This run uses the ASAP7 PDK with modified .lib files. The gates' delay, capacitance and power values were changed, so the results differ from those of the original ASAP7. The other PDK files (.lef, .gds, wire RC) are unchanged.

**src/rtl/spi_fnd_pkg.sv**
```systemverilog
// rtl/spi_fnd_pkg.sv - shared types and constants for the FND SPI frame transmitter
package spi_fnd_pkg;

    typedef enum logic [2:0] {
        IDLE     = 3'd0,
        LOAD     = 3'd1,
        SETUP    = 3'd2,
        SHIFT_HI = 3'd3,
        SHIFT_LO = 3'd4,
        HOLD     = 3'd5,
        GAP      = 3'd6
    } frame_state_t;

    localparam logic [13:0] FND_MAX_VALUE  = 14'd9999;
    localparam int          FND_BYTE_SCALE = 100;

    function automatic logic [13:0] fnd_clamp(input logic [13:0] v);
        return (v > FND_MAX_VALUE) ? FND_MAX_VALUE : v;
    endfunction

endpackage

```
**src/rtl/spi_fnd_frame_tx_shifter.sv**
```systemverilog
// rtl/spi_fnd_frame_tx_shifter.sv - mode-0 byte shifter: SCLK low then high per bit, MSB first
module spi_tx_shifter #(
    parameter int CLK_DIV = 50
) (
    input  logic       clk,
    input  logic       reset,
    input  logic       i_go,
    input  logic [7:0] i_byte,
    output logic       o_sclk,
    output logic       o_mosi,
    output logic       o_byte_done
);
    localparam int                 DIV_W    = $clog2(CLK_DIV);
    localparam logic [DIV_W-1:0]   DIV_LAST = DIV_W'(CLK_DIV - 1);

    logic             r_active;
    logic             r_phase;
    logic [DIV_W-1:0] r_div;
    logic [2:0]       r_bit;
    logic [7:0]       r_sr;
    logic             w_half_end;
    logic             w_byte_end;

    assign w_half_end  = (r_div == DIV_LAST);
    assign w_byte_end  = r_active & r_phase & w_half_end & (r_bit == 3'd0);
    assign o_byte_done = w_byte_end;
    assign o_sclk      = r_active & r_phase;
    assign o_mosi      = r_sr[7];

    // A reload on the final high cycle lets the next byte start on the same falling edge.
    always_ff @(posedge clk or posedge reset) begin
        if (reset) begin
            r_active <= 1'b0;
            r_phase  <= 1'b0;
            r_div    <= '0;
            r_bit    <= 3'd0;
            r_sr     <= 8'd0;
        end else if (i_go && (!r_active || w_byte_end)) begin
            r_active <= 1'b1;
            r_phase  <= 1'b0;
            r_div    <= '0;
            r_bit    <= 3'd7;
            r_sr     <= i_byte;
        end else if (r_active) begin
            if (w_half_end) begin
                r_div   <= '0;
                r_phase <= ~r_phase;
                if (r_phase) begin
                    if (r_bit == 3'd0) begin
                        r_active <= 1'b0;
                    end else begin
                        r_bit <= r_bit - 3'd1;
                        r_sr  <= {r_sr[6:0], 1'b0};
                    end
                end
            end else begin
                r_div <= r_div + DIV_W'(1);
            end
        end
    end

endmodule

```
**src/rtl/spi_fnd_frame_tx.sv**
```systemverilog
// rtl/spi_fnd_frame_tx.sv - frame FSM sending value/100 and value%100 in one SS_N-low frame
module spi_fnd_frame_tx
    import spi_fnd_pkg::*;
#(
    parameter int CLK_DIV    = 50,
    parameter int GAP_CYCLES = 200
) (
    input  logic        clk,
    input  logic        reset,
    input  logic        start,
    input  logic [13:0] value,
    output logic        busy,
    output logic        done,
    output logic        o_SCLK,
    output logic        o_MOSI,
    output logic        o_SS_N
);
    localparam int               CNT_MAX  = (CLK_DIV > GAP_CYCLES) ? CLK_DIV : GAP_CYCLES;
    localparam int               CNT_W    = $clog2(CNT_MAX);
    localparam logic [CNT_W-1:0] DIV_LAST = CNT_W'(CLK_DIV - 1);
    localparam logic [CNT_W-1:0] GAP_LAST = CNT_W'(GAP_CYCLES - 1);

    frame_state_t     r_state;
    logic [CNT_W-1:0] r_cnt;
    logic [13:0]      r_work;
    logic [13:0]      r_pend;
    logic             r_pend_vld;
    logic [7:0]       r_hi;
    logic [7:0]       r_lo;
    logic [7:0]       w_hi;
    logic [7:0]       w_lo;
    logic             w_go;
    logic [7:0]       w_go_byte;
    logic             w_sclk;
    logic             w_shift_mosi;
    logic             w_byte_done;
    logic             w_gap_end;
    logic             w_frame_low;
    logic             w_mosi;

    assign w_hi = 8'(r_work / 14'(FND_BYTE_SCALE));
    assign w_lo = 8'(r_work % 14'(FND_BYTE_SCALE));

    spi_tx_shifter #(.CLK_DIV(CLK_DIV)) u_shifter (
        .clk         (clk),
        .reset       (reset),
        .i_go        (w_go),
        .i_byte      (w_go_byte),
        .o_sclk      (w_sclk),
        .o_mosi      (w_shift_mosi),
        .o_byte_done (w_byte_done)
    );

    assign w_gap_end   = (r_state == GAP) && (r_cnt == GAP_LAST);
    assign w_frame_low = (r_state == SETUP) || (r_state == SHIFT_HI) ||
                         (r_state == SHIFT_LO) || (r_state == HOLD);

    always_comb begin
        w_go      = 1'b0;
        w_go_byte = r_hi;
        w_mosi    = 1'b0;
        if (r_state == SETUP && r_cnt == DIV_LAST) begin
            w_go = 1'b1;
        end
        if (r_state == SHIFT_HI && w_byte_done) begin
            w_go      = 1'b1;
            w_go_byte = r_lo;
        end
        case (r_state)
            LOAD:                     w_mosi = w_hi[7];
            SETUP:                    w_mosi = r_hi[7];
            SHIFT_HI, SHIFT_LO, HOLD: w_mosi = w_shift_mosi;
            default:                  w_mosi = 1'b0;
        endcase
    end

    // The pending write comes first so a start on the GAP->LOAD cycle re-arms the slot.
    always_ff @(posedge clk or posedge reset) begin
        if (reset) begin
            r_state    <= IDLE;
            r_cnt      <= '0;
            r_work     <= 14'd0;
            r_pend     <= 14'd0;
            r_pend_vld <= 1'b0;
            r_hi       <= 8'd0;
            r_lo       <= 8'd0;
        end else begin
            if (start && r_state != IDLE) begin
                r_pend     <= fnd_clamp(value);
                r_pend_vld <= 1'b1;
            end
            case (r_state)
                IDLE: begin
                    if (start) begin
                        r_work  <= fnd_clamp(value);
                        r_state <= LOAD;
                    end
                end
                LOAD: begin
                    r_hi    <= w_hi;
                    r_lo    <= w_lo;
                    r_cnt   <= '0;
                    r_state <= SETUP;
                end
                SETUP: begin
                    if (r_cnt == DIV_LAST) begin
                        r_cnt   <= '0;
                        r_state <= SHIFT_HI;
                    end else begin
                        r_cnt <= r_cnt + CNT_W'(1);
                    end
                end
                SHIFT_HI: begin
                    if (w_byte_done) r_state <= SHIFT_LO;
                end
                SHIFT_LO: begin
                    if (w_byte_done) begin
                        r_cnt   <= '0;
                        r_state <= HOLD;
                    end
                end
                HOLD: begin
                    if (r_cnt == DIV_LAST) begin
                        r_cnt   <= '0;
                        r_state <= GAP;
                    end else begin
                        r_cnt <= r_cnt + CNT_W'(1);
                    end
                end
                GAP: begin
                    if (w_gap_end) begin
                        r_cnt <= '0;
                        if (r_pend_vld) begin
                            r_work  <= r_pend;
                            r_state <= LOAD;
                            if (!start) r_pend_vld <= 1'b0;
                        end else begin
                            r_state <= IDLE;
                        end
                    end else begin
                        r_cnt <= r_cnt + CNT_W'(1);
                    end
                end
                default: r_state <= IDLE;
            endcase
        end
    end

    // Every pin is registered, so the whole frame trails the FSM by one cycle.
    always_ff @(posedge clk or posedge reset) begin
        if (reset) begin
            o_SS_N <= 1'b1;
            o_SCLK <= 1'b0;
            o_MOSI <= 1'b0;
            busy   <= 1'b0;
            done   <= 1'b0;
        end else begin
            o_SS_N <= ~w_frame_low;
            o_SCLK <= w_sclk;
            o_MOSI <= w_mosi;
            busy   <= (r_state != IDLE);
            done   <= w_gap_end;
        end
    end

endmodule

```
**config.mk**
```make
export PLATFORM = asap7
export DESIGN_NAME = spi_fnd_frame_tx
export DESIGN_NICKNAME = d
export VERILOG_FILES = /design/src/rtl/spi_fnd_pkg.sv /design/src/rtl/spi_fnd_frame_tx_shifter.sv /design/src/rtl/spi_fnd_frame_tx.sv
export SDC_FILE = /design/constraint.sdc
export NUM_CORES = 1
export LEC_CHECK = 0
export BUFFER_PORTS_ARGS = -buffer_cell BUFx2_ASAP7_75t_R
export CORE_ASPECT_RATIO = 1.5
export CORE_UTILIZATION = 40
export CORNER = WC
export CTS_CLUSTER_DIAMETER = 5
export DETAILED_ROUTE_END_ITERATION = 10
export MAX_ROUTING_LAYER = M5
export PLACE_DENSITY = 0.59
export SLEW_MARGIN = 5
export SYNTH_ARGS = -nofsm -noshare
export SYNTH_HDL_FRONTEND = slang
export SYNTH_SLANG_ARGS = --single-unit
export WC_NLDM_LIB_FILES = /design/modified/asap7sc7p5t_AO_RVT_SS_nldm_211120.lib /design/modified/asap7sc7p5t_INVBUF_RVT_SS_nldm_220122.lib /design/modified/asap7sc7p5t_OA_RVT_SS_nldm_211120.lib /design/modified/asap7sc7p5t_SIMPLE_RVT_SS_nldm_211120.lib /design/modified/asap7sc7p5t_SEQ_RVT_SS_nldm_220123.lib
```
**constraint.sdc**
```tcl
# times in ps, capacitances in fF
create_clock -name clk -period 1060 [get_ports clk]
set_clock_uncertainty 15 [all_clocks]
set_input_delay 212 -clock clk [delete_from_list [all_inputs] [get_ports clk]]
set_output_delay 212 -clock clk [all_outputs]
set_load 2 [all_outputs]
```
**asap7_excerpts/config.mk**
```make
# From asap7/config.mk (excerpt)
# The design's config.mk overrides what is set with ?=.
export DONT_USE_CELLS          = *x1p*_ASAP7* *xp*_ASAP7*
export DONT_USE_CELLS          += SDF* ICG*
export MIN_ROUTING_LAYER       ?= M2
export MIN_CLK_ROUTING_LAYER   ?= M4
export MAX_ROUTING_LAYER       ?= M7
```
**asap7_excerpts/tech.lef**
```lef
# From asap7/lef/asap7_tech_1x_201209.lef (excerpt)
LAYER M1
  TYPE ROUTING ;
  DIRECTION VERTICAL ;
  PITCH 0.036 ;
  WIDTH 0.018 ;
END M1
LAYER M2
  TYPE ROUTING ;
  DIRECTION HORIZONTAL ;
  WIDTH 0.018 ;
  PITCH 0.045 0.036 ;
END M2
LAYER M3
  TYPE ROUTING ;
  DIRECTION VERTICAL ;
  PITCH 0.036 ;
  WIDTH 0.018 ;
END M3
LAYER M4
  TYPE ROUTING ;
  DIRECTION HORIZONTAL ;
  PITCH 0.048 ;
  WIDTH 0.024 ;
END M4
LAYER M5
  TYPE ROUTING ;
  DIRECTION VERTICAL ;
  PITCH 0.048 ;
  WIDTH 0.024 ;
END M5
LAYER M6
  TYPE ROUTING ;
  DIRECTION HORIZONTAL ;
  PITCH 0.064 ;
  WIDTH 0.032 ;
END M6
LAYER M7
  TYPE ROUTING ;
  DIRECTION VERTICAL ;
  PITCH 0.064 ;
  WIDTH 0.032 ;
  TYPE ROUTING ;
  DIRECTION VERTICAL ;
END M7
# From asap7/lef/asap7sc7p5t_28_R_1x_220121a.lef (excerpt)
SITE asap7sc7p5t
  CLASS CORE ;
  SIZE 0.054 BY 0.270 ;
END asap7sc7p5t
```
**asap7_excerpts/setRC.tcl**
```tcl
# From asap7/setRC.tcl (excerpt)
# Resistance in kohm and capacitance in fF, per um of wire. Final timing uses extracted values instead.
set_layer_rc -layer M2 -resistance 4.62311E-02 -capacitance 1.84542E-01
set_layer_rc -layer M3 -resistance 3.63251E-02 -capacitance 1.53955E-01
set_layer_rc -layer M4 -resistance 2.03083E-02 -capacitance 1.89434E-01
set_layer_rc -layer M5 -resistance 1.93005E-02 -capacitance 1.71593E-01
set_layer_rc -layer M6 -resistance 1.18619E-02 -capacitance 1.76146E-01
set_layer_rc -layer M7 -resistance 1.25311E-02 -capacitance 1.47030E-01
set_wire_rc -signal -resistance 3.23151E-02 -capacitance 1.73323E-01
set_wire_rc -clock -resistance 5.13971E-02 -capacitance 1.44549E-01
```
**asap7_excerpts/modified/cells.lib**
```liberty
/* modified .lib: these are not the original PDK's values */
/* Excerpt of the modified library that the flow read. It holds, for a selection of cell families,
   the type with the most instances after synthesis of the first run. Some cells of the worst setup
   path after layout of the first run are included. Delay tables are given for some arcs of that
   path, cut to the rows and columns near its slews and loads. Of an arc's conditions, only those
   that set its delay on the path are kept. The other tables are samples, cut to their first index
   points. Units and nominal conditions, the same in each file, are given once. Everything else is
   left out. */
/* /design/modified/asap7sc7p5t_AO_RVT_SS_nldm_211120.lib (modified) */
library (asap7sc7p5t_AO_RVT_SS_nldm_211120) {
  delay_model : table_lookup;
  capacitive_load_unit (1,ff);
  leakage_power_unit : "1pW";
  time_unit : "1ps";
  voltage_unit : "1V";
  input_threshold_pct_fall : 50;
  input_threshold_pct_rise : 50;
  nom_voltage : 0.63;
  output_threshold_pct_fall : 50;
  output_threshold_pct_rise : 50;
  slew_lower_threshold_pct_fall : 10;
  slew_lower_threshold_pct_rise : 10;
  slew_upper_threshold_pct_fall : 90;
  slew_upper_threshold_pct_rise : 90;
  lu_table_template (delay_template_7x7_x1) {
    variable_1 : input_net_transition;
    variable_2 : total_output_net_capacitance;
  }
  cell (AO21x1_ASAP7_75t_R) {
    area : 0.08748;
    leakage_power () {
      value : 3382.61;
    }
    pin (Y) {
      direction : output;
      function : "(A1 * A2) + (B)";
      timing () {
        related_pin : "B";
        timing_sense : positive_unate;
        timing_type : combinational;
        when : "(!A1 * A2)";
        cell_fall (delay_template_7x7_x1) {
          index_1 ("5, 10, 20");
          index_2 ("1.44, 2.88");
          values ( \
            "29.8206, 36.4057", \
            "30.8578, 37.4428", \
            "32.8131, 39.3981" \
          );
        }
      }
    }
    pin (A1) {
      direction : input;
      capacitance : 0.596827;
    }
    pin (A2) {
      direction : input;
      capacitance : 0.612772;
    }
    pin (B) {
      direction : input;
      capacitance : 0.613804;
    }
  }
}
/* /design/modified/asap7sc7p5t_INVBUF_RVT_SS_nldm_220122.lib (modified) */
library (asap7sc7p5t_INVBUF_RVT_SS_nldm_211120) {
  lu_table_template (delay_template_7x7_x1) {
    variable_1 : input_net_transition;
    variable_2 : total_output_net_capacitance;
  }
  cell (BUFx2_ASAP7_75t_R) {
    area : 0.0729;
    leakage_power () {
      value : 2357.38;
    }
    pin (Y) {
      direction : output;
      function : "A";
    }
    pin (A) {
      direction : input;
      capacitance : 0.48624;
    }
  }
  cell (BUFx3_ASAP7_75t_R) {
    area : 0.08748;
    pin (Y) {
      direction : output;
      function : "A";
      timing () {
        related_pin : "A";
        timing_sense : positive_unate;
        timing_type : combinational;
        cell_rise (delay_template_7x7_x1) {
          index_1 ("10, 20, 40");
          index_2 ("11.52, 23.04, 46.08");
          values ( \
            "34.4106, 52.7689, 89.2862", \
            "37.1632, 55.5235, 92.0442", \
            "42.1281, 60.5132, 97.0436" \
          );
        }
        cell_fall (delay_template_7x7_x1) {
          index_1 ("40, 80, 160");
          index_2 ("2.88, 5.76");
          values ( \
            "29.8984, 34.0982", \
            "37.9772, 42.3609", \
            "48.4869, 53.2913" \
          );
        }
      }
    }
    pin (A) {
      direction : input;
      capacitance : 0.564199;
    }
  }
  cell (INVx1_ASAP7_75t_R) {
    area : 0.04374;
    leakage_power () {
      value : 933.449;
    }
    pin (Y) {
      direction : output;
      function : "!A";
      timing () {
        related_pin : "A";
        timing_sense : negative_unate;
        timing_type : combinational;
        cell_rise (delay_template_7x7_x1) {
          index_1 ("5, 10, 20");
          index_2 ("0.72, 1.44");
          values ( \
            "10.5322, 15.5007", \
            "12.4078, 17.4106", \
            "16.1226, 21.2305" \
          );
        }
      }
    }
    pin (A) {
      direction : input;
      capacitance : 0.706095;
    }
  }
}
/* /design/modified/asap7sc7p5t_OA_RVT_SS_nldm_211120.lib (modified) */
library (asap7sc7p5t_OA_RVT_SS_nldm_211120) {
  lu_table_template (delay_template_7x7_x1) {
    variable_1 : input_net_transition;
    variable_2 : total_output_net_capacitance;
  }
  cell (OA211x2_ASAP7_75t_R) {
    area : 0.11664;
    leakage_power () {
      value : 4197.63;
    }
    pin (Y) {
      direction : output;
      function : "(A1 * B * C) + (A2 * B * C)";
      timing () {
        related_pin : "C";
        timing_sense : positive_unate;
        timing_type : combinational;
        when : "(A1 * A2 * B)";
        cell_fall (delay_template_7x7_x1) {
          index_1 ("20, 40");
          index_2 ("1.44, 2.88");
          values ( \
            "68.0891, 75.1991", \
            "76.4768, 83.547" \
          );
        }
      }
    }
    pin (A1) {
      direction : input;
      capacitance : 0.552072;
    }
    pin (A2) {
      direction : input;
      capacitance : 0.587312;
    }
    pin (B) {
      direction : input;
      capacitance : 0.445229;
    }
    pin (C) {
      direction : input;
      capacitance : 0.45769;
    }
  }
  cell (OA33x2_ASAP7_75t_R) {
    area : 0.1458;
    pin (Y) {
      direction : output;
      function : "(A1 * B1) + (A1 * B2) + (A1 * B3) + (A2 * B1) + (A2 * B2) + (A2 * B3) + (A3 * B1) + (A3 * B2) + (A3 * B3)";
      timing () {
        related_pin : "B1";
        timing_sense : positive_unate;
        timing_type : combinational;
        when : "(A1 * !A2 * !A3 * !B2 * !B3)";
        cell_fall (delay_template_7x7_x1) {
          index_1 ("10, 20");
          index_2 ("5.76, 11.52");
          values ( \
            "87.5698, 107.616", \
            "89.5647, 109.615" \
          );
        }
      }
    }
    pin (A1) {
      direction : input;
      capacitance : 0.580073;
    }
    pin (A2) {
      direction : input;
      capacitance : 0.545685;
    }
    pin (A3) {
      direction : input;
      capacitance : 0.62098;
    }
    pin (B1) {
      direction : input;
      capacitance : 0.618947;
    }
    pin (B2) {
      direction : input;
      capacitance : 0.594881;
    }
    pin (B3) {
      direction : input;
      capacitance : 0.6628;
    }
  }
}
/* /design/modified/asap7sc7p5t_SIMPLE_RVT_SS_nldm_211120.lib (modified) */
library (asap7sc7p5t_SIMPLE_RVT_SS_nldm_211120) {
  lu_table_template (delay_template_7x7_x1) {
    variable_1 : input_net_transition;
    variable_2 : total_output_net_capacitance;
  }
  power_lut_template (power_template_7x7_x1) {
    variable_1 : input_transition_time;
    variable_2 : total_output_net_capacitance;
  }
  cell (AND2x2_ASAP7_75t_R) {
    area : 0.08748;
    leakage_power () {
      value : 2303.63;
    }
    pin (Y) {
      direction : output;
      function : "(A * B)";
      timing () {
        related_pin : "A";
        timing_sense : positive_unate;
        timing_type : combinational;
        cell_rise (delay_template_7x7_x1) {
          index_1 ("5, 10");
          index_2 ("1.44, 2.88");
          values ( \
            "20.9654, 25.1692", \
            "22.0219, 26.2236" \
          );
        }
      }
    }
    pin (A) {
      direction : input;
      capacitance : 0.456446;
    }
    pin (B) {
      direction : input;
      capacitance : 0.500196;
    }
  }
  cell (MAJx2_ASAP7_75t_R) {
    area : 0.13122;
    leakage_power () {
      value : 2744.46;
    }
    pin (Y) {
      direction : output;
      function : "(A * B) + (A * C) + (B * C)";
      timing () {
        related_pin : "A";
        timing_sense : positive_unate;
        timing_type : combinational;
        cell_rise (delay_template_7x7_x1) {
          index_1 ("5, 10, 20");
          index_2 ("1.44, 2.88");
          values ( \
            "21.2457, 25.1917", \
            "22.2677, 26.2027", \
            "24.4098, 28.3361" \
          );
        }
      }
    }
    pin (A) {
      direction : input;
      capacitance : 0.528086;
    }
    pin (B) {
      direction : input;
      capacitance : 0.993918;
    }
    pin (C) {
      direction : input;
      capacitance : 0.83849;
    }
  }
  cell (NAND2x1_ASAP7_75t_R) {
    area : 0.08748;
    leakage_power () {
      value : 1356.47;
    }
    pin (Y) {
      direction : output;
      function : "(!A) + (!B)";
      timing () {
        related_pin : "A";
        timing_sense : negative_unate;
        timing_type : combinational;
        cell_rise (delay_template_7x7_x1) {
          index_1 ("5, 10");
          index_2 ("0.72, 1.44, 2.88");
          values ( \
            "11.1712, 14.7134, 21.6486", \
            "12.3983, 15.9709, 22.9349" \
          );
        }
      }
      internal_power () {
        related_pin : "B";
        rise_power (power_template_7x7_x1) {
          index_1 ("5, 10");
          index_2 ("0.72, 1.44");
          values ( \
            "0.272508, 0.281032", \
            "0.261316, 0.271989" \
          );
        }
      }
    }
    pin (A) {
      direction : input;
      capacitance : 0.998891;
    }
    pin (B) {
      direction : input;
      capacitance : 0.9984;
    }
  }
  cell (NOR2x1_ASAP7_75t_R) {
    area : 0.08748;
    leakage_power () {
      value : 1623.04;
    }
    pin (Y) {
      direction : output;
      function : "(!A * !B)";
      timing () {
        related_pin : "A";
        timing_sense : negative_unate;
        timing_type : combinational;
        cell_rise (delay_template_7x7_x1) {
          index_1 ("5, 10, 20");
          index_2 ("0.72, 1.44");
          values ( \
            "9.76129, 13.0164", \
            "10.9038, 14.183", \
            "12.8815, 16.1853" \
          );
        }
      }
    }
    pin (A) {
      direction : input;
      capacitance : 1.06243;
    }
    pin (B) {
      direction : input;
      capacitance : 1.07989;
    }
  }
  cell (OR3x1_ASAP7_75t_R) {
    area : 0.08748;
    leakage_power () {
      value : 1418.05;
    }
    pin (Y) {
      direction : output;
      function : "(A) + (B) + (C)";
      internal_power () {
        related_pin : "C";
        rise_power (power_template_7x7_x1) {
          index_1 ("5, 10");
          index_2 ("0.72, 1.44, 2.88");
          values ( \
            "0.105522, 0.109307, 0.112293", \
            "0.103413, 0.107199, 0.110385" \
          );
        }
      }
    }
    pin (A) {
      direction : input;
      capacitance : 0.708441;
    }
    pin (B) {
      direction : input;
      capacitance : 0.659065;
    }
    pin (C) {
      direction : input;
      capacitance : 0.659737;
    }
  }
  cell (OR4x1_ASAP7_75t_R) {
    area : 0.10206;
    pin (Y) {
      direction : output;
      function : "(A) + (B) + (C) + (D)";
      timing () {
        related_pin : "A";
        timing_sense : positive_unate;
        timing_type : combinational;
        cell_fall (delay_template_7x7_x1) {
          index_1 ("40, 80, 160");
          index_2 ("0.72, 1.44, 2.88");
          values ( \
            "42.9292, 47.6497, 55.2145", \
            "50.4475, 55.2834, 62.969", \
            "61.0585, 65.9699, 73.901" \
          );
        }
      }
    }
    pin (A) {
      direction : input;
      capacitance : 0.714645;
    }
    pin (B) {
      direction : input;
      capacitance : 0.657745;
    }
    pin (C) {
      direction : input;
      capacitance : 0.65255;
    }
    pin (D) {
      direction : input;
      capacitance : 0.67718;
    }
  }
  cell (TIEHIx1_ASAP7_75t_R) {
    area : 0.04374;
    leakage_power () {
      value : 1.91848;
    }
    pin (H) {
      direction : output;
      function : "1";
    }
  }
  cell (XNOR2x2_ASAP7_75t_R) {
    area : 0.16038;
    leakage_power () {
      value : 7183.11;
    }
    pin (Y) {
      direction : output;
      function : "(A * B) + (!A * !B)";
      timing () {
        related_pin : "A";
        timing_sense : positive_unate;
        timing_type : combinational;
        when : "B";
        cell_rise (delay_template_7x7_x1) {
          index_1 ("5, 10, 20");
          index_2 ("1.44, 2.88, 5.76");
          values ( \
            "25.4585, 30.1568, 38.2748", \
            "26.515, 31.215, 39.3338", \
            "28.5974, 33.2888, 41.4101" \
          );
        }
      }
    }
    pin (A) {
      direction : input;
      capacitance : 1.11872;
    }
    pin (B) {
      direction : input;
      capacitance : 1.0649;
    }
  }
}
/* /design/modified/asap7sc7p5t_SEQ_RVT_SS_nldm_220123.lib (modified) */
library (asap7sc7p5t_SEQ_RVT_SS_nldm_220123) {
  lu_table_template (delay_template_7x7) {
    variable_1 : input_net_transition;
    variable_2 : total_output_net_capacitance;
  }
  power_lut_template (passive_power_template_7x1) {
    variable_1 : input_transition_time;
  }
  cell (DFFASRHQNx1_ASAP7_75t_R) {
    area : 0.37908;
    leakage_power () {
      value : 5486.01;
    }
    pin (QN) {
      direction : output;
      function : "IQN";
      timing () {
        related_pin : "CLK";
        timing_sense : non_unate;
        timing_type : rising_edge;
        cell_rise (delay_template_7x7) {
          index_1 ("20, 40");
          index_2 ("0.72, 1.44, 2.88");
          values ( \
            "83.4005, 91.7984, 105.683", \
            "90.5513, 98.928, 112.81" \
          );
        }
      }
    }
    pin (CLK) {
      direction : input;
      capacitance : 0.520778;
      internal_power () {
        when : "(!D * !RESETN * !SETN * !QN)";
        rise_power (passive_power_template_7x1) {
          index_1 ("5, 10");
          values ( \
            "0.312034, 0.309723" \
          );
        }
      }
    }
    pin (D) {
      direction : input;
      capacitance : 0.633373;
    }
    pin (RESETN) {
      direction : input;
      capacitance : 0.84483;
    }
    pin (SETN) {
      direction : input;
      capacitance : 1.23169;
    }
    ff (IQN,IQNN) {
      clear : "!SETN";
      clocked_on : "CLK";
      next_state : "!D";
      preset : "!RESETN";
    }
  }
}
```
# results with the modified .lib
Word-level counts from Yosys, hierarchy flattened --
Index checks and enable logic that the tools add are counted.
Storage, ports and cells: register bits 80, bits of input ports 17, output and inout bits 5, logic and storage cells 117
Cells by class: $add $sub $neg 3, divide/modulo/power cells 2, magnitude comparators 1, eq/ne operators 17, multiplexer cells 47, bitwise gates (word level) 5, reduce and logical (&&, ||, !) cells 25
Operators by type and width (number):
- $mux W8 | 9
- $mux W14 | 4
- $mux W3 | 11
- $pmux W8 S4 | 1
- $pmux W14 S2 | 1
- $pmux W3 S7 | 1
- $mux W6 | 3
- $mux W1 | 16
- $div A14 B7 Y14 const B | 1
- $gt A14 B14 Y1 const B | 1
- $mod A14 B7 Y14 const B | 1
- $ne A2 B1 Y1 const B | 5
- $eq A3 B3 Y1 const B | 3
- $add A8 B1 Y8 const B | 1
- $eq A8 B6 Y1 const B | 1
- $eq A8 B8 Y1 const B | 1
- $reduce_and A4 Y1 | 2
- $reduce_bool A2 Y1 | 4
- $add A6 B1 Y6 const B | 1
- $eq A3 B2 Y1 const B | 2
- $eq A6 B6 Y1 const B | 1
- $logic_not A3 Y1 | 2
- $ne A2 B2 Y1 const B | 3
- $reduce_and A6 Y1 | 1
- other kinds (13) | 24

Longest topological paths before layout --
Gate-level depths: netlist of the first run.
depth after elaboration 8, mapped depth 20

Modules after synthesis --
Synthesis of the first run repeated with hierarchy kept, for this count alone.
Unflattened totals: cell total of the unflattened synthesis 672, area total of the unflattened synthesis 88.355 um^2
Modules (own cells, without submodules):
- spi_fnd_frame_tx | times used 1, cells an instance 559, area each 71.836 um^2
- spi_tx_shifter | times used 1, cells an instance 113, area each 16.519 um^2

Worst setup path after synthesis of the first run --
OpenSTA, ideal clock, no wires.
kind reg2reg, from register r_work[10], to register r_lo[5], library setup time 39.2 ps, arrival time 956.5 ps, path slack 49.3 ps, cell stages (with the launch flop) 19, buffers on the path 2, cell sequence DFFASRHQNx1 -> BUFx3 -> AND2x2 -> OR5x1 -> AND3x1 -> AO21x1 -> OR3x2 -> AO21x1 -> OA33x2 -> OR4x1 -> OA21x2 -> OA211x2 -> BUFx6f -> OA211x2 -> OR2x2 -> OA31x2 -> OR3x2 -> OA211x2 -> AOI211x1
On the way: word-level cells in the longest chain between the ends 1
RTL lines:
- from (decl) | line spi_fnd_frame_tx.sv:25 | logic [13:0] r_work;
- from (signal assigned) | line spi_fnd_frame_tx.sv:95 | r_work <= fnd_clamp(value);
- from (signal assigned) | line spi_fnd_frame_tx.sv:134 | r_work <= r_pend;
- $mod A14 B7 Y14 | line spi_fnd_frame_tx.sv:42 | assign w_lo = 8'(r_work % 14'(FND_BYTE_SCALE));
- to (signal assigned) | line spi_fnd_frame_tx.sv:101 | r_lo <= w_lo;
- to (decl) | line spi_fnd_frame_tx.sv:29 | logic [7:0] r_lo;
No other way between the ends. A chain may end at the register's enable or synchronous reset.

Worst setup path in the final report of the first run --
from register r_work[13], to register r_lo[5]
The elaborated chain is that of the path after synthesis.

Cells and area after synthesis of the first run, for the excerpt's cell types --
Cells by type:
- DFFASRHQNx1 | number 79, area of all instances 29.947 um^2
- OR3x1 | number 65, area of all instances 5.686 um^2
- INVx1 | number 62, area of all instances 2.712 um^2
- NAND2x1 | number 52, area of all instances 4.549 um^2
- AO21x1 | number 47, area of all instances 4.112 um^2
- AND2x2 | number 38, area of all instances 3.324 um^2
- OA211x2 | number 37, area of all instances 4.316 um^2
- BUFx2 | number 29, area of all instances 2.114 um^2
- OR4x1 | number 15, area of all instances 1.531 um^2
- NOR2x1 | number 13, area of all instances 1.137 um^2
- XNOR2x2 | number 7, area of all instances 1.123 um^2
- OA33x2 | number 2, area of all instances 0.292 um^2
- BUFx3 | number 2, area of all instances 0.175 um^2
- MAJx2 | number 1, area of all instances 0.131 um^2
- TIEHIx1 | number 1, area of all instances 0.044 um^2
- other types (27) | number 228, area of all instances 27.512 um^2
- total | number 678, area of all instances 88.705 um^2

Worst setup path after layout of the first run, arc by arc --
With extracted wires. A load is pins plus wire; the timer also models wire resistance, so a delay can differ from the table's value at that load.
Start of the path: kind reg2reg, launch clock arrival 67.2 ps
Arcs:
- DFFASRHQNx1 | pins CLK to QN, transitions rise to rise, wire delay to the input 0.0 ps, input slew 28.7 ps, fanout 1, output load 0.63 fF, arc delay 85.4 ps, arrival at the output 152.6 ps
- BUFx3 | pins A to Y, transitions rise to rise, wire delay to the input 0.0 ps, input slew 28.5 ps, fanout 15, output load 13.98 fF, arc delay 42.4 ps, arrival at the output 195.0 ps
- OAI21x1 | pins B to Y, transitions rise to fall, wire delay to the input 1.5 ps, input slew 56.3 ps, fanout 2, output load 1.16 fF, arc delay 30.5 ps, arrival at the output 227.0 ps
- OA211x2 | pins B to Y, transitions fall to fall, wire delay to the input 0.1 ps, input slew 32.0 ps, fanout 2, output load 1.97 fF, arc delay 72.3 ps, arrival at the output 299.5 ps
- OA21x2 | pins A2 to Y, transitions fall to fall, wire delay to the input 0.1 ps, input slew 30.5 ps, fanout 2, output load 1.34 fF, arc delay 48.8 ps, arrival at the output 348.4 ps
- AO21x1 | pins B to Y, transitions fall to fall, wire delay to the input 0.1 ps, input slew 19.5 ps, fanout 2, output load 2.05 fF, arc delay 35.4 ps, arrival at the output 383.9 ps
- OR3x2 | pins C to Y, transitions fall to fall, wire delay to the input 0.2 ps, input slew 24.2 ps, fanout 6, output load 5.47 fF, arc delay 55.0 ps, arrival at the output 439.1 ps
- AO21x1 | pins A1 to Y, transitions fall to fall, wire delay to the input 0.6 ps, input slew 33.7 ps, fanout 1, output load 0.77 fF, arc delay 31.8 ps, arrival at the output 471.5 ps
- OA33x2 | pins B1 to Y, transitions fall to fall, wire delay to the input 0.1 ps, input slew 13.2 ps, fanout 8, output load 6.64 fF, arc delay 90.9 ps, arrival at the output 562.4 ps
- OR4x1 | pins A to Y, transitions fall to fall, wire delay to the input 0.5 ps, input slew 61.9 ps, fanout 2, output load 1.33 fF, arc delay 51.1 ps, arrival at the output 614.0 ps
- OA21x2 | pins B to Y, transitions fall to fall, wire delay to the input 0.1 ps, input slew 22.1 ps, fanout 1, output load 0.48 fF, arc delay 31.8 ps, arrival at the output 645.9 ps
- OA211x2 | pins B to Y, transitions fall to fall, wire delay to the input 0.0 ps, input slew 14.9 ps, fanout 6, output load 4.21 fF, arc delay 75.3 ps, arrival at the output 721.3 ps
- BUFx3 | pins A to Y, transitions fall to fall, wire delay to the input 0.4 ps, input slew 44.4 ps, fanout 4, output load 3.44 fF, arc delay 31.5 ps, arrival at the output 753.1 ps
- AO211x2 | pins A1 to Y, transitions fall to fall, wire delay to the input 0.3 ps, input slew 14.9 ps, fanout 2, output load 2.34 fF, arc delay 34.5 ps, arrival at the output 787.9 ps
- OA21x2 | pins B to Y, transitions fall to fall, wire delay to the input 0.1 ps, input slew 18.3 ps, fanout 4, output load 2.72 fF, arc delay 38.0 ps, arrival at the output 826.0 ps
- AO32x1 | pins A2 to Y, transitions fall to fall, wire delay to the input 0.2 ps, input slew 28.3 ps, fanout 6, output load 5.46 fF, arc delay 62.0 ps, arrival at the output 888.3 ps
- OR3x2 | pins A to Y, transitions fall to fall, wire delay to the input 0.6 ps, input slew 56.0 ps, fanout 8, output load 6.79 fF, arc delay 62.2 ps, arrival at the output 951.1 ps
- OA211x2 | pins C to Y, transitions fall to fall, wire delay to the input 0.6 ps, input slew 39.0 ps, fanout 1, output load 1.05 fF, arc delay 74.1 ps, arrival at the output 1025.8 ps
- AOI211x1 | pins B to Y, transitions fall to rise, wire delay to the input 0.1 ps, input slew 24.8 ps, fanout 1, output load 0.71 fF, arc delay 19.6 ps, arrival at the output 1045.5 ps
At the end point: arrival time 1045.5 ps, required time 1076.6 ps, path slack 31.1 ps

# results with the modified .lib
==> results of run 1 <==
==> routing by layer <==
metal / GRT usage (%) / vias to the layer above / share of wire, %
M7: - / - / 0
M1: - / 2551 / -
M6: - / 0 / 0
M4: 1.46 / 21 / 4.5
M2: 15.6 / 3724 / 35
M5: 1.71 / 0 / 1.6
M3: 18.5 / 234 / 59
==> registers in the layout, indices dropped and copies added, names as in the netlist <==
| register | count |
|---|---|
| r_pend | 14 |
| r_work | 14 |
| r_cnt | 8 |
| r_hi | 8 |
| u_shifter.r_sr | 8 |
| r_lo | 7 |
| u_shifter.r_div | 6 |
| r_state | 3 |
| u_shifter.r_bit | 3 |
| busy | 1 |
| done | 1 |
| o_MOSI | 1 |
| o_SCLK | 1 |
| o_SS_N | 1 |
| r_pend_vld | 1 |
| u_shifter.r_active | 1 |
| u_shifter.r_phase | 1 |
==> how the worst max path moves through the flow <==
stage / start / end / depth (start not counted)
final: r_work[13] / r_lo[5] / 18
after floorplan: r_work[10] / r_lo[5] / 18
after global routing: r_work[13] / r_lo[5] / 18
after detailed placement: r_work[13] / r_lo[5] / 17
after global placement: r_work[13] / r_lo[5] / 17
after CTS: r_work[13] / r_lo[5] / 17
==> Yosys cell counts <==
library cell	count
AND2x2	38
AND3x1	37
AND4x1	11
AO211x2	4
AO21x1	47
AO21x2	1
AO221x1	4
AO22x1	3
AO31x2	3
AO32x1	4
AO33x2	1
AOI211x1	7
AOI21x1	27
AOI221x1	1
AOI22x1	4
BUFx2	29
BUFx3	2
BUFx6f	6
DFFASRHQNx1	79
INVx1	62
MAJx2	1
NAND2x1	52
NAND3x1	6
NOR2x1	13
NOR3x1	3
OA211x2	37
OA21x2	36
OA222x2	2
OA22x2	3
OA31x2	4
OA33x2	2
OAI21x1	28
OAI22x1	4
OR2x2	16
OR3x1	65
OR3x2	2
OR4x1	15
OR5x1	5
TIEHIx1	1
XNOR2x1	1
XNOR2x2	7
XOR2x2	5
==> cell families (layout without fill, tap and decap cells) <==
kind of cell | after synthesis | after routing | share of synthesized area (%)
compound gates | 222 | 222 | 29.8
fa+ha+maj | 1 | 1 | 0.148
flops | 79 | 79 | 33.8
buf+inv | 99 | 120 | 6.62
xor+xnor | 13 | 13 | 2.37
simple gates | 263 | 263 | 27.3
other cells | 1 | 79 | 0.0493
==> metrics by stage <==
step | instances | cell area (um2) | hold WS [ps]
finish | 911 | 97.9 | 73.1
detailed placement | 890 | 96.0 | 74.3
floorplan | 756 | 92.1 | 70.7
global route | 911 | 97.9 | 75.9
global placement | 890 | 96.0 | 73.6
CTS | 905 | 97.4 | 73.7
==> layout make-up <==
class                   count  area [um2]  share of cell area, %
repair buffers             43        3.57                   3.65
clock buffers              11        1.17                   1.19
inverters                  62        2.76                   2.81
flip-flops and latches     79        29.9                   30.6
tie cells                  79        3.46                   3.53
multi-input cells         499        52.8                   54.0
well taps                 134        3.91                   3.99
clock inverters             4       0.262                  0.268
==> power by group through the flow <==
stage	sequential [mW]	clock [mW]	combinational, mW
floorplan	0.0698	0	0.0102
global placement	0.0696	0	0.0120
detailed placement	0.0697	0	0.0121
CTS	0.0679	0.0514	0.0121
global route	0.0679	0.0539	0.0128
finish	0.0679	0.0507	0.0122
==> what timing repair did <==
item,4_1_cts,5_1_grt
setup buffers,0,6
gates resized for setup,0,0
setup endpoints to repair,0,2
endpoints found under the hold margin,0,0
==> out/metrics.yaml, run 1 <==
cp_cell_sequence: "BUFx3 > OAI21x1 > OA211x2 > OA21x2 > AO21x1 > OR3x2 > AO21x1 > OA33x2 > OR4x1 > OA21x2 > OA211x2 > BUFx3 > AO211x2 > OA21x2 > AO32x1 > OR3x2 > OA211x2 > AOI211x1"
num-fill-cells: 1134
internal_power_mw: 0.0956
min_to: "r_pend[12]"
dp_hpwl_um: 1380
power_mw: 0.131
synth.top_cells.by_area: "DFFASRHQNx1 (34%), OR3x1 (6.4%), NAND2x1 (5.1%)"
routabilityCongestion: 0.592
required_ps: 1077
swShare_pct: 25.5
antenna_left: 0
wl_m4_um: 81
fin_crit_ps: 1029
synth-seq-cells: 79
setup_ws_ps: 31.1
holdPathStages: 1
synth_area_um2: 88.7
finalHoldViolCount: 0
drive_gt1_share_pct: 28.4
critPathBufInv: 2
setup-violations-final: 0
rows: 67
synth_area_leader_cell: "DFFASRHQNx1"
clock_sinks: 79
fmax_mhz: 972
h-tree-depth: 3
initial_core_util_pct: 40.5
ff2ff_setup_slack_ps: 31
place_ws_ps: 6.65
cap_violations: 0
cts_tree: "built"
crit_family: "compound AO/OA/AOI/OAI gates"
port_buffers: 21
overflow: 0
drt_pass1_iterations: 4
fin_tns_setup_ps: 0
drv_slew: 0
avgRoutedWirePerCell_um: 1.98
seqPwrFrac_pct: 51.9
drt-m2-wl_um: 638
fin_util_pct: 44.7
path_clk_slew_ps: 31
min_path_type: "register to register"
die_area_um2: 287
powerDensity_nw_per_um2: 1340
avgSynthCellArea_um2: 0.131
dieWidth_um: 14.2
dr.first_iter.drc_count: 128
ys_warn_count: 1
r2r_start: "r_work[13]"
path_max_fanout: 15
ir_drop_v: 0.000557
min-delay-start: "r_pend[12]"
syn_to_final_growth_pct: 10.4
tightest_slew_ps: 233
grt_usage_pct: 10.1
yosysSeqAreaShare_pct: 33.8
synth_cell_types: 42
final_cell_mix: "DFFASRHQNx1 (79), TIEHIx1 (79), OR3x1 (65)"
diodes: 0
m3_length_um: 1060
clk_latency_ps: 69
wl_um: 1810
reg2regPathDepth: 18
timing.critical_path.arrival_ps: 1046
outcome: "completed"
grt_pass1_wl_um: 2910
max_stage_delay_ps: 91
core-area_um2: 219
ctsHoldBuffers: 0
synth_top_area_share_pct: 33.8
worstReg2RegEnd: "r_lo[5]"
ios: 22
cts_root_buffer: "BUFx4"
vias: 6530
num-nets-final: 790
grt_start_max_net_pins: 44
viasPerCell: 7.17
die_h_um: 20.2
clock_path_buffers: 2
power.switching_mw: 0.0334
post-route-drc-count: 0
cts_buffers: 9
start_kind: "register"
grt_pass1_vias: 6048
min_period_over_period_pct: 97.1
criticalPathCategory: "register to register"
rsz0062_at_grt: "false"
slew_headroom_pct: 27.1
slowest_stage: "OA33x2"
p_leak_nw: 1920
end_kind: "register"
postSynthCellCount: 678
power_frac_comb_pct: 9.3
pwr-share-clk_pct: 38.8
No activity file was read; power rests on OpenSTA's default activity.
==> inputs of run 2 (changes only) <==
--- a/config.mk
+++ b/config.mk
@@ -6,7 +6,6 @@
 export NUM_CORES = 1
 export LEC_CHECK = 0
 export BUFFER_PORTS_ARGS = -buffer_cell BUFx2_ASAP7_75t_R
-export CORE_ASPECT_RATIO = 1.5
 export CORE_UTILIZATION = 40
 export CORNER = WC
 export CTS_CLUSTER_DIAMETER = 5
# results with the modified .lib
==> out/metrics.yaml, run 2 (synthesis gave the netlist of run 1 again) <==
wl_um: 1740  # -3.5%
required_ps: 1082  # +5 ps
min_path_type: "register to register"
setup-violations-final: 0  # unchanged
cp_cell_sequence: "BUFx6f > AND3x1 > AOI21x1 > OA21x2 > OA211x2 > AO21x2 > OA211x2 > XNOR2x1 > OR4x1 > OA211x2 > BUFx3 > AO22x1 > OA211x2 > AO22x1 > AO21x1 > OA211x2 > AOI211x1"
dr.first_iter.drc_count: 238  # +86%
cts_root_buffer: "BUFx4"
min_period_over_period_pct: 97.6  # +0.49 points
dp_hpwl_um: 1280  # -7.5%
criticalPathCategory: "register to register"
fin_tns_setup_ps: 0  # unchanged
clk_latency_ps: 72  # +3 ps
grt_pass1_wl_um: 2870  # -1.1%
fmax_mhz: 967  # -0.50%
place_ws_ps: 4.19  # -2.47 ps
grt_usage_pct: 9.75  # -0.39 points
min_to: "o_MOSI"
reg2regPathDepth: 17  # -1
core-area_um2: 217  # -1.1%
fin_crit_ps: 1034  # +5.16 ps
start_kind: "register"
p_leak_nw: 1950  # +1.3%
outcome: "completed"
worstReg2RegEnd: "r_lo[5]"
powerDensity_nw_per_um2: 1440  # +8.0%
multi_input_area_um2: 52.8  # unchanged
clock_path_buffers: 2  # unchanged
die_area_um2: 285  # -0.42%
routabilityCongestion: 0.651  # +9.9%
drv_slew: 0  # unchanged
setup_ws_ps: 26.0  # -5.16 ps
dieWidth_um: 16.9  # +19%
finalHoldViolCount: 0  # unchanged
rows: 54  # -19%
clock_sinks: 79  # unchanged
ctsHoldBuffers: 0  # unchanged
dpl_cell_area_um2: 95.0  # -1.0%
dp_cells: 861  # -3.3%
holdPathStages: 1  # unchanged
crit_family: "compound AO/OA/AOI/OAI gates"
cp_common_cell: "OA211x2"
slew_headroom_pct: 26.1  # -0.98 points
timing.critical_path.arrival_ps: 1056  # +10 ps
drive_gt1_share_pct: 28.8  # +0.37 points
grt_start_max_net_pins: 49  # +11%
ff_latch_area_um2: 29.9  # unchanged
cts_buffers: 9  # unchanged
path_clk_slew_ps: 38  # +8 ps
fin_area_um2: 98.3  # +0.42%
min-delay-start: "u_shifter.r_sr[7]"
biggestRegsByFlops: "r_pend (14), r_work (14)"
initial_core_util_pct: 41.0  # +0.43 points
ios: 22  # unchanged
cap_violations: 0  # unchanged
gr-usage-m4_pct: 1.27  # -0.19 points
grt_busiest_layer: "M2"
finalNonFillerCells: 889  # -2.4%
drt_pass1_iterations: 4  # unchanged
use_m3_pct: 15.2  # -3.2 points
post-route-drc-count: 0  # unchanged
final_cell_mix: "DFFASRHQNx1 (79), TIEHIx1 (79), OR3x1 (65)"
tightest_slew_ps: 236  # +3.14 ps
grt_pass1_vias: 5990  # -0.96%
vias: 6603  # +1.1%
antenna_left: 0  # unchanged
slowest_stage: "DFFASRHQNx1"
h-tree-depth: 3  # unchanged
cts_tree: "built"
postCtsResizedCells: 0  # unchanged
overflow: 0  # unchanged
diodes: 0  # unchanged
num-fill-cells: 1110  # -2.1%
viasPerCell: 7.43  # +3.6%
critPathBufInv: 2  # unchanged
syn_to_final_growth_pct: 10.8
end_kind: "register"
r2r_start: "r_work[11]"
grt_use_m2_pct: 18.5  # +2.9 points
ir_drop_v: 0.000672  # +21%
num-nets-final: 793  # +0.38%
path_max_fanout: 16  # +1
port_buffers: 21  # unchanged
avgRoutedWirePerCell_um: 1.96  # -1.1%
max_stage_delay_ps: 106  # +15 ps
die_h_um: 16.9  # -17%
ff2ff_setup_slack_ps: 26  # -5 ps
[run 2: metrics by stage]
step | power [mW] | util [%] | hold WS [ps]
3_3_place_gp | 0.0816 | 43.9 | 73.7
3_5_place_dp | 0.0817 | 43.9 | 74.1
5_1_grt | 0.146 | 45.4 | 73.7
6_report | 0.142 | 45.4 | 71.8
2_1_floorplan | 0.0800 | - | 70.7
4_1_cts | 0.143 | 45.0 | 72.2
[run 2: where the power goes]
group | total (mW) | internal, mW | switching (mW)
Clock | 0.0621 | 0.0294 | 0.0327
Combinational | 0.0121 | 0.00413 | 0.00633
Sequential | 0.0678 | 0.0668 | 0.000679
Total | 0.142 | 0.100 | 0.0397
[run 2: layer usage]
layer / wire (um) / vias to the layer above / part of all wire [%]
M1: - / 2557 / -
M2: 733 / 3725 / 42
M3: 894 / 293 / 51
M4: 91 / 28 / 5.2
M5: 23 / 0 / 1.3
M6: 0 / 0 / 0
M7: 0 / - / 0
[run 2: timing repair]
action | 4_1_cts | 5_1_grt
setup buffers | 2 | 10
setup endpoints to repair | 1 | 5
pin swaps | 0 | 2
[run 2: how the worst max path moves through the flow]
stage | depth (start not counted) | slack [ps] | from | endpoint
after floorplan | 18 | 49 | r_work[10] | r_lo[5]
after global placement | 18 | 16 | r_work[12] | r_lo[5]
after detailed placement | 16 | 4 | r_work[10] | r_lo[5]
after CTS | 18 | 0.006 | r_work[12] | r_lo[5]
after global routing | 19 | -0.7 | r_work[11] | r_lo[5]
final | 17 | 26 | r_work[11] | r_lo[5]
[run 2: area by class of cell]
type | instances | share of cell area, %
tie cells | 79 | 3.51
repair buffers | 46 | 3.96
well taps | 108 | 3.20
flip-flops and latches | 79 | 30.5
clock inverters | 6 | 1.11
inverters | 62 | 2.80
clock buffers | 10 | 1.20
multi-input cells | 499 | 53.7
[run 2: worst register-to-register path, stage delays in order (launching register included)]
cell and delay, ps:
DFFASRHQNx1 106, BUFx6f 36, AND3x1 52, AOI21x1 26, OA21x2 68, OA211x2 81
AO21x2 42, OA211x2 75, XNOR2x1 50, OR4x1 48, OA211x2 63, BUFx3 32
AO22x1 49, OA211x2 76, AO22x1 36, AO21x1 54, OA211x2 72, AOI211x1 20
==> inputs of run 3 (changes only) <==
--- a/config.mk
+++ b/config.mk
@@ -5,12 +5,13 @@
 export SDC_FILE = /design/constraint.sdc
 export NUM_CORES = 1
 export LEC_CHECK = 0
+export ABC_AREA = 1
 export BUFFER_PORTS_ARGS = -buffer_cell BUFx2_ASAP7_75t_R
+export CAP_MARGIN = 40
 export CORE_UTILIZATION = 40
 export CORNER = WC
 export CTS_CLUSTER_DIAMETER = 5
 export DETAILED_ROUTE_END_ITERATION = 10
-export MAX_ROUTING_LAYER = M5
 export PLACE_DENSITY = 0.59
 export SLEW_MARGIN = 5
 export SYNTH_ARGS = -nofsm -noshare
# results with the modified .lib
==> out/metrics.yaml, run 3 <==
grt_start_max_net_pins: 31  # -37%
timing.critical_path.arrival_ps: 1043  # -13 ps
die_h_um: 16.3  # -3.4%
ios: 22  # unchanged
ys_warn_count: 1  # unchanged
synth_most_common_cell: "INVx1"
syn_to_final_growth_pct: 11.9
cts_tree: "built"
required_ps: 1084  # +3 ps
biggestRegsByFlops: "r_pend (14), r_work (14)"
avgSynthCellArea_um2: 0.130  # -0.57%
synth_commonest_cells: "INVx1 (99), DFFASRHQNx1 (79), AO21x1 (64), NOR2x1 (61), NAND2x1 (54)"
overflow: 0  # unchanged
start_kind: "register"
initial_core_util_pct: 40.9  # about the same
drv_slew: 0  # unchanged
synth_comb_area_leader: "simple AND/OR/NAND/NOR gates"
core-area_um2: 200  # -7.6%
drt_pass1_iterations: 4  # unchanged
avgRoutedWirePerCell_um: 1.61  # -18%
grt_pass1_vias: 5110  # -15%
min_period_over_period_pct: 96.1  # -1.5 points
min_path_type: "register to register"
clk_latency_ps: 70  # -2 ps
finalNonFillerCells: 846  # -4.8%
antenna_left: 0  # unchanged
fmax_mhz: 982  # +1.5%
setup-violations-final: 0  # unchanged
reg2regPathDepth: 30  # +13
dieWidth_um: 16.3  # -3.4%
postSynthCellCount: 630  # -7.1%
setup_ws_ps: 41.5  # +15.6 ps
place_ws_ps: 6.12  # +1.94 ps
multi_input_area_um2: 45.8  # -13%
synth-seq-cells: 79  # unchanged
cts_root_buffer: "BUFx4"
final_cell_mix: "INVx1 (96), DFFASRHQNx1 (79), TIEHIx1 (79)"
cap_violations: 0  # unchanged
synth_area_leader_cell: "DFFASRHQNx1"
synth_xor_area_share_pct: 5.30  # +2.9 points
dp_hpwl_um: 1080  # -16%
path_max_fanout: 7  # -9
path_clk_slew_ps: 31  # -7 ps
end_kind: "register"
fin_crit_ps: 1018  # -15.6 ps
fin_tns_setup_ps: 0  # unchanged
vias: 5409  # -18%
finalHoldViolCount: 0  # unchanged
final_common_cell: "INVx1"
dp_cells: 823  # -4.4%
path_depth: 30  # +13
ir_drop_v: 0.000589  # -12%
crit_family: "simple AND/OR/NAND/NOR gates"
synth_top_area_share_pct: 36.5  # +2.8 points
synth-simple-area-share_pct: 29.4  # +2.1 points
grt_pass1_wl_um: 2360  # -18%
num-fill-cells: 1044  # -5.9%
h-tree-depth: 3  # unchanged
p_leak_nw: 1670  # -14%
synth.top_cells.by_area: "DFFASRHQNx1 (37%), AO21x1 (6.8%), NOR2x1 (6.5%)"
clock_path_buffers: 2  # unchanged
die_area_um2: 266  # -6.7%
diodes: 0  # unchanged
slew_headroom_pct: 29.6  # +3.5 points
synthFlopType: "DFFASRHQNx1"
synth_compound_area_share_pct: 21.1  # -8.6 points
post-route-drc-count: 0  # unchanged
synth_area_um2: 82.0  # -7.6%
wl_um: 1360  # -22%
slowest_stage: "DFFASRHQNx1"
routabilityCongestion: 0.539  # -17%
dr.first_iter.drc_count: 141  # -41%
synth_adder_area_share_pct: 0  # -0.15 points
num-nets-final: 755  # -4.8%
outcome: "completed"
max_stage_delay_ps: 107  # +2 ps
cts_buffers: 9  # unchanged
viasPerCell: 6.39  # -14%
synth_cell_types: 41  # -2.4%
ff_latch_area_um2: 29.9  # unchanged
powerDensity_nw_per_um2: 1490  # +3.5%
clock_sinks: 79  # unchanged
criticalPathCategory: "register to register"
critPathBufInv: 3  # +1
grt_usage_pct: 6.63  # -3.1 points
rows: 52  # -3.7%
port_buffers: 21  # unchanged
drive_gt1_share_pct: 23.3  # -5.5 points
tightest_slew_ps: 225  # -11.1 ps
holdPathStages: 1  # unchanged
cp_common_cell: "AOI21x1"
yosysSeqAreaShare_pct: 36.5  # +2.8 points
ys_async_sr_fraction_pct: 100  # unchanged
## run 3: cell count changes after synthesis, moves of 20 or more
| cell | change |
|---|---|
| INVx1 | +37 |
| NOR2x1 | +48 |
| OA211x2 | -31 |
| OAI21x1 | -20 |
| OR3x1 | -52 |
| XOR2x2 | +20 |
## run 3: final timing paths
kind                             from            endpoint  slack (ps)
setup reg to reg           r_work[13]             r_lo[3]          42
hold reg to reg             r_pend[0]           r_pend[0]          69
hold / removal              r_pend[0]           r_pend[0]          69
min in group asynchronous       reset  u_shifter.r_div[1]         137
setup / recovery           r_work[13]             r_lo[3]          42
max in group asynchronous       reset           r_pend[9]         719
## run 3: timing repair
| item | 4_1_cts | 5_1_grt |
|---|---|---|
| endpoints found under the setup margin | 0 | 6 |
| setup buffers | 0 | 8 |
| gates resized for setup | 0 | 3 |
| hold buffers | 0 | 0 |
## run 3: cell type report
| class | count | share of cell area [%] |
|---|---|---|
| clock buffer | 11 | 1.32 |
| clock inverter | 4 | 0.398 |
| inverter | 101 | 4.93 |
| multi-input combinational | 429 | 50.0 |
| sequential | 79 | 32.7 |
| tap | 104 | 3.31 |
| tie | 79 | 3.77 |
| timing repair buffer | 39 | 3.64 |
## run 3: cell families after synthesis
logic type / after synthesis
XOR/XNOR: 27
other: 1
flip-flops: 79
buffers and inverters: 121
AND/OR/NAND/NOR: 241
AO/OA/AOI/OAI: 161
## run 3: power breakdown
group          internal, mW  switching, mW  total, mW
registers            0.0694       0.000829     0.0704
clock network        0.0265         0.0282     0.0548
logic               0.00402        0.00647     0.0119
## run 3: metal layers
| metal | track usage [%] | wire (um) | vias up | part of all wire [%] |
|---|---|---|---|---|
| M4 | 1.70 | 72 | 17 | 5.3 |
| M2 | 15.4 | 566 | 3043 | 41 |
| M1 | - | - | 2193 | - |
| M7 | 0 | 0 | - | 0 |
| M6 | 0 | 0 | 0 | 0 |
| M5 | 1.38 | 17 | 0 | 1.2 |
| M3 | 13.7 | 708 | 156 | 52 |
## run 3: metrics by stage
stage	area (um2)	hold WS (ps)	utilization [%]	power [mW]
floorplan	85.4	65.2	-	0.0819
global placement	89.0	69.5	44.5	0.0837
detailed placement	89.3	70.2	44.6	0.0841
CTS	90.9	69.3	45.4	0.138
global route	91.7	72.3	45.8	0.141
finish	91.7	68.5	45.8	0.137
